--- src/rtl/combo_lock_pkg.sv ---
`timescale 1ns/1ps
// combo_lock_pkg: shared types, press codes, display-select codes and
// digit helpers for the combination-lock controller.
package combo_lock_pkg;

    typedef enum logic [2:0] {
        ENTRY   = 3'd0,
        CHECK   = 3'd1,
        FAIL    = 3'd2,
        OPEN    = 3'd3,
        LOCKOUT = 3'd4,
        PROG    = 3'd5
    } state_t;

    localparam int unsigned CODE_W  = 16;
    localparam int unsigned DIGIT_W = 4;

    localparam logic [2:0] PB_SHORT = 3'b001;
    localparam logic [2:0] PB_LONG  = 3'b010;

    localparam logic [2:0] SEL_OPEN = 3'd4;
    localparam logic [2:0] SEL_FAIL = 3'd5;
    localparam logic [2:0] SEL_LOCK = 3'd6;
    localparam logic [2:0] SEL_PROG = 3'd7;

    // Mask selecting the first len digits of an MSB-first packed code.
    function automatic logic [CODE_W-1:0] digit_mask(input int unsigned len);
        return 16'hFFFF << (16 - 4 * len);
    endfunction

    // Write digit d into slot idx (slot 0 lives in [15:12]).
    function automatic logic [CODE_W-1:0] put_digit(input logic [CODE_W-1:0] code,
                                                    input logic [1:0]        idx,
                                                    input logic [DIGIT_W-1:0] d);
        logic [CODE_W-1:0] r;
        r = code;
        case (idx)
            2'd0: r[15:12] = d;
            2'd1: r[11:8]  = d;
            2'd2: r[7:4]   = d;
            2'd3: r[3:0]   = d;
        endcase
        return r;
    endfunction

endpackage

--- src/rtl/combo_lock_timer.sv ---
`timescale 1ns/1ps
// combo_lock_timer: saturating up-counter cleared on request, with a
// combinational terminal-count flag when the count equals limit.
// Ports: clk, rstn (async active-low), clr (restart from 0),
//        limit (terminal value), tc_c (count == limit).
module combo_lock_timer #(
    parameter int unsigned W = 16
) (
    input  logic         clk,
    input  logic         rstn,
    input  logic         clr,
    input  logic [W-1:0] limit,
    output logic         tc_c
);

    logic [W-1:0] cnt;

    // Counts up from 0 after each clear and holds at all-ones.
    always_ff @(posedge clk or negedge rstn) begin
        if (!rstn) begin
            cnt <= '0;
        end else if (clr) begin
            cnt <= '0;
        end else if (cnt != {W{1'b1}}) begin
            cnt <= cnt + W'(1);
        end
    end

    assign tc_c = (cnt == limit);

endmodule

--- src/rtl/combo_lock_ctrl.sv ---
`timescale 1ns/1ps
// combo_lock_ctrl: collects a code from encoder digits and button presses,
// compares it with the stored code, and sequences OPEN / FAIL / LOCKOUT.
// Optional macro COMBO_LOCK_PROGRAM_EN adds PROG mode (reprogram code).
// Ports: clk, rstn (async active-low), enc[3:0] live digit,
//        pb_press_type[2:0] press pulse, display_value[3:0],
//        display_select[2:0], unlocked, lockout, fail_cnt[1:0].
module combo_lock_ctrl
    import combo_lock_pkg::*;
#(
    parameter int unsigned  CODE_LEN       = 4,
    parameter logic [15:0]  DEFAULT_CODE   = 16'h1234,
    parameter int unsigned  MAX_FAILS      = 3,
    parameter int unsigned  HOLD_CYCLES    = 5000,
    parameter int unsigned  UNLOCK_CYCLES  = 50000,
    parameter int unsigned  LOCKOUT_CYCLES = 30000
) (
    input  logic       clk,
    input  logic       rstn,
    input  logic [3:0] enc,
    input  logic [2:0] pb_press_type,
    output logic [3:0] display_value,
    output logic [2:0] display_select,
    output logic       unlocked,
    output logic       lockout,
    output logic [1:0] fail_cnt
);

    localparam int unsigned MAX_HU  = (HOLD_CYCLES > UNLOCK_CYCLES) ? HOLD_CYCLES : UNLOCK_CYCLES;
    localparam int unsigned MAX_CYC = (MAX_HU > LOCKOUT_CYCLES) ? MAX_HU : LOCKOUT_CYCLES;
    localparam int unsigned TIMER_W = ($clog2(MAX_CYC) < 1) ? 1 : $clog2(MAX_CYC);

    localparam logic [CODE_W-1:0] CODE_MASK = digit_mask(CODE_LEN);
    localparam logic [1:0]        LAST_IDX  = 2'(CODE_LEN - 1);
    localparam logic [1:0]        FAIL_MAX  = 2'(MAX_FAILS);

    state_t              st, st_nxt;
    logic [1:0]          idx, idx_nxt;
    logic [CODE_W-1:0]   entry_buf, buf_nxt;
    logic [CODE_W-1:0]   code;
    logic [1:0]          fails_nxt;
    logic [3:0]          dv_nxt;
    logic [2:0]          ds_nxt;
    logic [TIMER_W-1:0]  limit;
    logic                tc_c;
    logic                short_c, long_c;

    assign short_c = (pb_press_type == PB_SHORT);
    assign long_c  = (pb_press_type == PB_LONG);

`ifdef COMBO_LOCK_PROGRAM_EN
    logic [CODE_W-1:0] code_nxt;

    // Programmable stored code; reverts to the default on reset.
    always_ff @(posedge clk or negedge rstn) begin
        if (!rstn) code <= DEFAULT_CODE;
        else       code <= code_nxt;
    end
`else
    assign code = DEFAULT_CODE;
`endif

    // Dwell limit for the state currently being timed.
    always_comb begin
        limit = '1;
        case (st)
            FAIL:    limit = TIMER_W'(HOLD_CYCLES - 1);
            OPEN:    limit = TIMER_W'(UNLOCK_CYCLES - 1);
            LOCKOUT: limit = TIMER_W'(LOCKOUT_CYCLES - 1);
            default: limit = '1;
        endcase
    end

    combo_lock_timer #(.W(TIMER_W)) u_timer (
        .clk   (clk),
        .rstn  (rstn),
        .clr   (st_nxt != st),
        .limit (limit),
        .tc_c  (tc_c)
    );

    // Next state, digit buffer, failure count and next output values.
    always_comb begin
        st_nxt    = st;
        idx_nxt   = idx;
        buf_nxt   = entry_buf;
        fails_nxt = fail_cnt;
`ifdef COMBO_LOCK_PROGRAM_EN
        code_nxt  = code;
`endif
        case (st)
            ENTRY: begin
                if (short_c) begin
                    buf_nxt = put_digit(entry_buf, idx, enc);
                    if (idx == LAST_IDX) begin
                        st_nxt  = CHECK;
                        idx_nxt = 2'd0;
                    end else begin
                        idx_nxt = idx + 2'd1;
                    end
                end else if (long_c) begin
                    buf_nxt = '0;
                    idx_nxt = 2'd0;
                end
            end
            CHECK: begin
                if (((entry_buf ^ code) & CODE_MASK) == '0) begin
                    st_nxt    = OPEN;
                    fails_nxt = 2'd0;
                end else begin
                    fails_nxt = (fail_cnt == FAIL_MAX) ? fail_cnt : fail_cnt + 2'd1;
                    st_nxt    = (fails_nxt == FAIL_MAX) ? LOCKOUT : FAIL;
                end
            end
            FAIL: begin
                if (tc_c) st_nxt = ENTRY;
            end
            OPEN: begin
                // A press coinciding with the timeout is still one relock.
                if (short_c || tc_c) st_nxt = ENTRY;
`ifdef COMBO_LOCK_PROGRAM_EN
                else if (long_c) st_nxt = PROG;
`endif
            end
            LOCKOUT: begin
                if (tc_c) begin
                    st_nxt    = ENTRY;
                    fails_nxt = 2'd0;
                end
            end
`ifdef COMBO_LOCK_PROGRAM_EN
            PROG: begin
                if (long_c) begin
                    st_nxt = ENTRY;
                end else if (short_c) begin
                    buf_nxt = put_digit(entry_buf, idx, enc);
                    if (idx == LAST_IDX) begin
                        code_nxt = buf_nxt;
                        st_nxt   = ENTRY;
                    end else begin
                        idx_nxt = idx + 2'd1;
                    end
                end
            end
`endif
            default: st_nxt = ENTRY;
        endcase

        // Every arrival in a digit-collecting state starts from an empty buffer.
        if ((st_nxt != st) && ((st_nxt == ENTRY) || (st_nxt == PROG))) begin
            buf_nxt = '0;
            idx_nxt = 2'd0;
        end

        dv_nxt = 4'd0;
        ds_nxt = 3'd0;
        case (st_nxt)
            ENTRY:   begin dv_nxt = enc;                ds_nxt = {1'b0, idx_nxt}; end
            FAIL:    begin dv_nxt = {2'b00, fails_nxt}; ds_nxt = SEL_FAIL;        end
            OPEN:    begin dv_nxt = 4'd0;               ds_nxt = SEL_OPEN;        end
            LOCKOUT: begin dv_nxt = 4'd0;               ds_nxt = SEL_LOCK;        end
            PROG:    begin dv_nxt = enc;                ds_nxt = SEL_PROG;        end
            default: begin dv_nxt = 4'd0;               ds_nxt = 3'd0;            end
        endcase
    end

    // State, buffer and registered outputs.
    always_ff @(posedge clk or negedge rstn) begin
        if (!rstn) begin
            st             <= ENTRY;
            idx            <= 2'd0;
            entry_buf      <= '0;
            fail_cnt       <= 2'd0;
            display_value  <= 4'd0;
            display_select <= 3'd0;
            unlocked       <= 1'b0;
            lockout        <= 1'b0;
        end else begin
            st             <= st_nxt;
            idx            <= idx_nxt;
            entry_buf      <= buf_nxt;
            fail_cnt       <= fails_nxt;
            display_value  <= dv_nxt;
            display_select <= ds_nxt;
            unlocked       <= (st_nxt == OPEN);
            lockout        <= (st_nxt == LOCKOUT);
        end
    end

endmodule

--- config.mk ---
export PLATFORM = ihp-sg13g2
export DESIGN_NAME = combo_lock_ctrl
export DESIGN_NICKNAME = d
export VERILOG_FILES = /design/src/rtl/combo_lock_pkg.sv /design/src/rtl/combo_lock_timer.sv /design/src/rtl/combo_lock_ctrl.sv
export SDC_FILE = /design/constraint.sdc
export NUM_CORES = 1
export LEC_CHECK = 0
export ABC_AREA = 0
export BUFFER_PORTS_ARGS = -buffer_cell sg13g2_buf_2
export CAP_MARGIN = 20
export CORE_AREA = 20 20 102 113
export DETAILED_ROUTE_END_ITERATION = 6
export DIE_AREA = 0 0 122 133
export PLACE_DENSITY = 0.85
export SYNTH_ARGS = -nofsm -noshare
export SYNTH_HDL_FRONTEND = slang
export SYNTH_SLANG_ARGS = --single-unit
--- constraint.sdc ---
create_clock -name clk -period 2.28 [get_ports clk]
set_input_delay 0.342 -clock clk [delete_from_list [all_inputs] [get_ports clk]]
set_output_delay 0.342 -clock clk [all_outputs]
set_load 0.02 [all_outputs]
==> impl_metrics.ini, run 1 <==
[run_status]
outcome = complete, no violations

[finish]
antennaDiodeCount = 0
stdcell_area_um2 = 4870
final_layout_size_suffix_gt1_share_pct = 10.5
layout_common_cells = 47 x sg13g2_dfrbpq_1, 37 x sg13g2_o21ai_1, 29 x sg13g2_a21oi_1, 26 x sg13g2_inv_1, 25 x sg13g2_nand3_1
design.final.nets = 335
area.growth.synth_to_final_pct = 6.55
layout_commonest_cell = sg13g2_dfrbpq_1

[detailed_routing]
viasPerCell = 6.66
wl_metal2_um = 4030
post-route-drc-count = 0
wl_per_cell_um = 23.7
dr_wl_metal3_um = 3180
drt_pre_antenna_iters = 4
postRouteWirelength_um = 7700
vias = 2166
route.antenna.remaining_nets = 0
dr.max_layer_used = Metal5
route.metal4.wl_um = 475
number_of_violations_reported_at_the_end_of_detailed_routing_iteration_0 = 216

[worst_setup_path]
cp.arrival_ps = 2090
regToRegSetupSlack_ps = 290
worst_setup_sp_type = flip-flop
critical_path.startpoint = u_timer.cnt[3]
r2r_end = u_timer.cnt[2]
r2r-start = u_timer.cnt[3]
required_ps = 2390
timing_worst_setup_path_type = reg2reg
endpoint_kind = flip-flop
reg2regPathDepth = 8
critPathMaxFanout = 8

[sta]
number_of_max_fanout_violations_in_the_final_report = 0
worstMarginPinSlew_ps = 428
min_period_over_period_pct = 87.2
final_period_minus_worst_setup_slack_ps = 1990
final_count_of_hold_timing_violations = 0
maxSlewViolCount = 0
max_clock_freq_mhz = 503
max_slew_margin_pct = 83.0
finalClockSkew_ps = 5.24
setup_tns_ps = 0
rsz0062_at_grt = false
setup_violations = 0

[hold_path]
hold_start = enc[3]
holdPathEnd = display_value[3]
min_delay_path_depth = 3
worst_hold_path_type = in2reg

[die]
dieHeight_um = 133
core.rowCount = 23
io_pins = 20
design.die.area_um2 = 16200
core_region_area_um2 = 7090
tap-cell-count = 0
start_util_pct = 64.4
dieWidth_um = 122

[yosys]
synth_compound_area_share_pct = 15.3
yosys-mux-area-fraction_pct = 0.397
synth-warning-count = 1
synth_fp_nets = 302
combinational_family_with_the_most_area_after_synthesis = simple AND/OR/NAND/NOR gates
post_synth.cell_area_avg_um2 = 15.6
synthCells = 293
dominantRegCellSynth = sg13g2_dfrbpq_1
synthesis.area_um2 = 4570
synth_seq_cells = 47
number_of_different_library_cells_in_the_post_synthesis_netlist = 31
synth-seq-area-share_pct = 50.4
synth_xor_xnor_area_share_pct = 2.86
post_synth_and_or_nand_nor_area_fraction_pct = 24.9

[global_routing]
grt_max_degree = 9
first_global_vias = 2124
antenna_found_initial = 0
globalRouteTotalUtil_pct = 6.86
grt_pass1_wl_um = 12400
residual_overflow_from_global_routing = 0

[power_and_ir_drop]
internal_power_mw = 1.25
powerDensity_nw_per_um2 = 294
total_power_mw = 1.43
p_leak_nw = 163
switching_share_pct = 12.7
peakVddDrop_mv = 2.64
clock_power_share_pct = 21.5
p_sw_mw = 0.182
seqPwrFrac_pct = 76.5
gate_power_share_pct = 2.0

[cts]
clk_path_buf_depth = 2
worst_skew_pair.late_latency_ps = 230
clock_sink_count = 47
post_cts_resized = 0
post_cts.repair.setup_buffers = 0
worst_path_clk_slew_ps = 50
tritoncts.num_buffers = 9
tritoncts = done
cts_root_buf = sg13g2_buf_4
cts-htree-levels = 3
postCtsHoldBufs = 0

[run]
max_cap_viol_count = 0

[placement]
gp_congestion = 0.457
hpwlAfterDp_um = 5970
placedInstanceArea_um2 = 4730
place.port_buffers = 19
[state kept, by name, indices dropped and copies added (netlist names)]
name and flops:
u_timer.cnt 16, idx 2, display_value 4, unlocked 1, lockout 1, st 2, fail_cnt 2, entry_buf 16
display_select 3
[final cells by class]
cell class	instances	area, um^2
Sequential cell	47	2300
Inverter	26	143
Multi-Input combinational cell	206	1990
Timing Repair Buffer	36	299
Fill cell	337	2230
Clock inverter	1	5.44
Clock buffer	9	131
[how the worst max path moves through the flow]
stage / end / slack [ps]
2_1_floorplan: u_timer.cnt[8] / 690
3_3_place_gp: u_timer.cnt[4] / 470
3_5_place_dp: u_timer.cnt[2] / 350
4_1_cts: u_timer.cnt[2] / 330
5_1_grt: u_timer.cnt[2] / 170
6_report: u_timer.cnt[2] / 290
[synth_stat cells, drive strengths merged, types with 2 or more instances]
library cell	instances	share of area, %
dfrbpq	47	50
nor4	8	1.9
nor3	12	2.5
nor2b	9	1.8
inv	26	3.1
nand2	14	2.2
and2	11	2.2
nor2	14	2.2
o21ai	37	7.3
xnor2	8	2.5
a21o	4	1.1
a22oi	2	0.47
buf	14	3.0
nand3	25	5.0
nand4	8	1.9
nand2b	7	1.5
a21oi	29	5.8
nand3b	3	0.83
a221oi	2	0.64
or2	3	0.60
and3	7	1.9
[kinds of logic (layout without fill, tap and decap cells)]
logic type / after synthesis / after routing
buffers and inverters: 40 / 72
flip-flops: 47 / 47
multiplexers: 1 / 1
XOR/XNOR: 9 / 9
AND/OR/NAND/NOR: 122 / 122
AO/OA/AOI/OAI: 74 / 74
[power by group through the flow]
stage / clock, mW / sequential [mW] / combinational (mW)
global route: 0.345 / 1.09 / 0.0317
detailed placement: 0 / 1.11 / 0.0288
floorplan: 0 / 1.11 / 0.00679
CTS: 0.318 / 1.09 / 0.0290
global placement: 0 / 1.11 / 0.0280
finish: 0.307 / 1.09 / 0.0290
[stage by stage]
stage / instances / util, % / hold WS (ps) / setup slack, ps
after global routing: 325 / 68.6 / 303 / 173
after detailed placement: 315 / 66.7 / 292 / 350
final: 325 / 68.6 / 303 / 291
after global placement: 315 / 66.7 / 289 / 465
after CTS: 325 / 68.6 / 290 / 332
after floorplan: 293 / - / 277 / 692
[critical path, cell delays in order (launching register included)]
cell and delay, ps:
sg13g2_dfrbpq_1 270, sg13g2_and3_1 200, sg13g2_nand4_1 250, sg13g2_nor3_2 210, sg13g2_and3_2 220, sg13g2_nand4_1 330
sg13g2_buf_1 220, sg13g2_o21ai_1 60, sg13g2_nor2b_1 100
[layer usage]
layer | global-route usage [%] | vias up
Metal1 | - | 1117
Metal2 | 17.8 | 980
Metal3 | 10.3 | 67
Metal4 | 0.115 | 2
Metal5 | 0 | -
Power figures use the tool's default switching activity.
==> inputs of run 2 (changes only) <==
--- a/config.mk
+++ b/config.mk
@@ -8,10 +8,11 @@
 export ABC_AREA = 0
 export BUFFER_PORTS_ARGS = -buffer_cell sg13g2_buf_2
 export CAP_MARGIN = 20
-export CORE_AREA = 20 20 102 113
+export CORE_AREA = 20 20 101 112
+export CTS_BUF_LIST = sg13g2_buf_8
 export DETAILED_ROUTE_END_ITERATION = 6
-export DIE_AREA = 0 0 122 133
-export PLACE_DENSITY = 0.85
+export DIE_AREA = 0 0 121 132
+export PLACE_DENSITY = 0.87
 export SYNTH_ARGS = -nofsm -noshare
 export SYNTH_HDL_FRONTEND = slang
 export SYNTH_SLANG_ARGS = --single-unit
==> run 2 against run 1 <==
  * Clock power rose by 57%
  * Sequential share of layout area decreased by 0.95 points
  * First-iteration DRC count fell by 2.8%
  * Highest routed layer is now Metal4
  * Core utilization grew 2.2 points
  * Total power up 13%
  * Worst setup slack improved by 34 ps
  * Sequential cell count unchanged
  * Wire length barely moved
  * Hold slack worse by 4.5 ps
  * Sequential power about the same
==> impl_metrics.ini, run 2 (same netlist as run 1, synthesis figures left out) <==
[run_status]
outcome = complete, no violations

[placement]
placedInstanceArea_um2 = 4750
hpwlAfterDp_um = 5990
dp_cells = 318
gp_congestion = 0.457
place.port_buffers = 19
pre_cts_slack_ps = 414

[worst_setup_path]
critical_path.most_common_cell = sg13g2_nand4_1
endpoint_kind = flip-flop
cp_top_family = simple AND/OR/NAND/NOR gates
critPathMaxFanout = 8
cp.arrival_ps = 2000
worst_setup_sp_type = flip-flop
timing.critical_path.buf_inv = 1
required_ps = 2320
reg2regPathDepth = 7
cp.depth = 7
timing_worst_setup_path_type = reg2reg
critical_path.slowest_cell = sg13g2_nand4_1
slowest_delay_ps = 370
critical_path_cell_by_cell = and3_1 > nand4_1 > nor3_2 > and3_2 > nand4_1 > buf_1 > a21oi_1

[cts]
clock_sink_count = 47
tritoncts.num_buffers = 9
worst_path_clk_slew_ps = 30
cts_root_buf = sg13g2_buf_8
postCtsHoldBufs = 0
tritoncts = done
post_cts.repair.setup_buffers = 0
cts-htree-levels = 3
clk_path_buf_depth = 2
worst_skew_pair.late_latency_ps = 170
post_cts_resized = 0

[global_routing]
globalRouteTotalUtil_pct = 6.80
grt_max_degree = 9
residual_overflow_from_global_routing = 0
grt_pass1_wl_um = 12100
first_global_vias = 2024
antenna_found_initial = 0

[run]
max_cap_viol_count = 0

[finish]
final-seq-area_um2 = 2300
final-instance-count-excl-fill = 328
layout_top_registers = entry_buf: 16 flops, u_timer.cnt: 16 flops, display_value: 4 flops
final_layout_size_suffix_gt1_share_pct = 9.76
stdcell_area_um2 = 4970
layout_common_cells = 47 x sg13g2_dfrbpq_1, 37 x sg13g2_o21ai_1, 29 x sg13g2_a21oi_1, 26 x sg13g2_inv_1, 25 x sg13g2_nand3_1
layout_commonest_cell = sg13g2_dfrbpq_1
area.growth.synth_to_final_pct = 8.74
nFillCells = 332
design.final.nets = 338
multi_input_comb_area_um2 = 1990
antennaDiodeCount = 0

[detailed_routing]
route.metal4.wl_um = 368
viasPerCell = 6.73
postRouteWirelength_um = 7710
wl_per_cell_um = 23.5
wl_metal2_um = 4070
number_of_violations_reported_at_the_end_of_detailed_routing_iteration_0 = 210
route.antenna.remaining_nets = 0
drt_pre_antenna_iters = 4
vias = 2206
post-route-drc-count = 0
dr_wl_metal3_um = 3260

[sta]
final_period_minus_worst_setup_slack_ps = 1950
post-route-worst-setup-slack_ps = 325
max_clock_freq_mhz = 512
number_of_max_fanout_violations_in_the_final_report = 0
final_count_of_hold_timing_violations = 0
finalClockSkew_ps = 2.32
setup_violations = 0
setup_tns_ps = 0
worstMarginPinSlew_ps = 405
maxSlewViolCount = 0
rsz0062_at_grt = false
min_period_over_period_pct = 85.7
max_slew_margin_pct = 83.9

[power_and_ir_drop]
p_leak_nw = 154
peakVddDrop_mv = 3.73
powerDensity_nw_per_um2 = 324
total_power_mw = 1.61

[die]
dieHeight_um = 132
design.die.area_um2 = 16000
core_region_area_um2 = 7010
start_util_pct = 65.2
tap-cell-count = 0
dieWidth_um = 121
io_pins = 20
core.rowCount = 23

[hold_path]
min_delay_path_depth = 2
worst_hold_path_type = reg2reg
==> run 2: layout make-up <==
class	count	share of cell area, %
Clock buffer	9	4.27
Clock inverter	1	0.110
Inverter	26	2.89
Multi-Input combinational cell	206	40.0
Sequential cell	47	46.3
Timing Repair Buffer	39	6.39
==> run 2: final timing paths <==
kind	slack (ps)	endpoint	from
max in group asynchronous	1330	display_select[0]	rstn
min in group asynchronous	420	u_timer.cnt[0]	rstn
worst min-delay path	300	entry_buf[5]	entry_buf[5]
worst max-delay path	330	u_timer.cnt[9]	u_timer.cnt[0]
worst min register to register	300	entry_buf[5]	entry_buf[5]
worst max register to register	330	u_timer.cnt[9]	u_timer.cnt[0]
==> run 2: layer usage <==
metal,GRT usage (%),part of all wire (%),vias to the layer above
Metal5,0,0,-
Metal4,0,4.8,0
Metal2,18.5,53,1003
Metal1,-,-,1132
Metal3,9.64,42,71
==> run 2: tightest hold or removal path: cells and delay by family, from the launching register on <==
family | cells | cell delay (ps)
DFF | 1 | 180
AOI/OAI and AO/OA | 1 | 50
buffers and inverters | 1 | 40
==> run 2: where the power goes <==
group / internal (mW) / switching (mW)
clock network: 0.291 / 0.192
registers: 1.10 / 0
logic: 0.00769 / 0.0203
==> run 2: stage by stage <==
step           hold slack, ps  util [%]
2_1_floorplan             277         -
3_3_place_gp              293      67.8
3_5_place_dp              292      67.8
4_1_cts                   300      70.9
5_1_grt                   310      70.9
6_report                  298      70.9
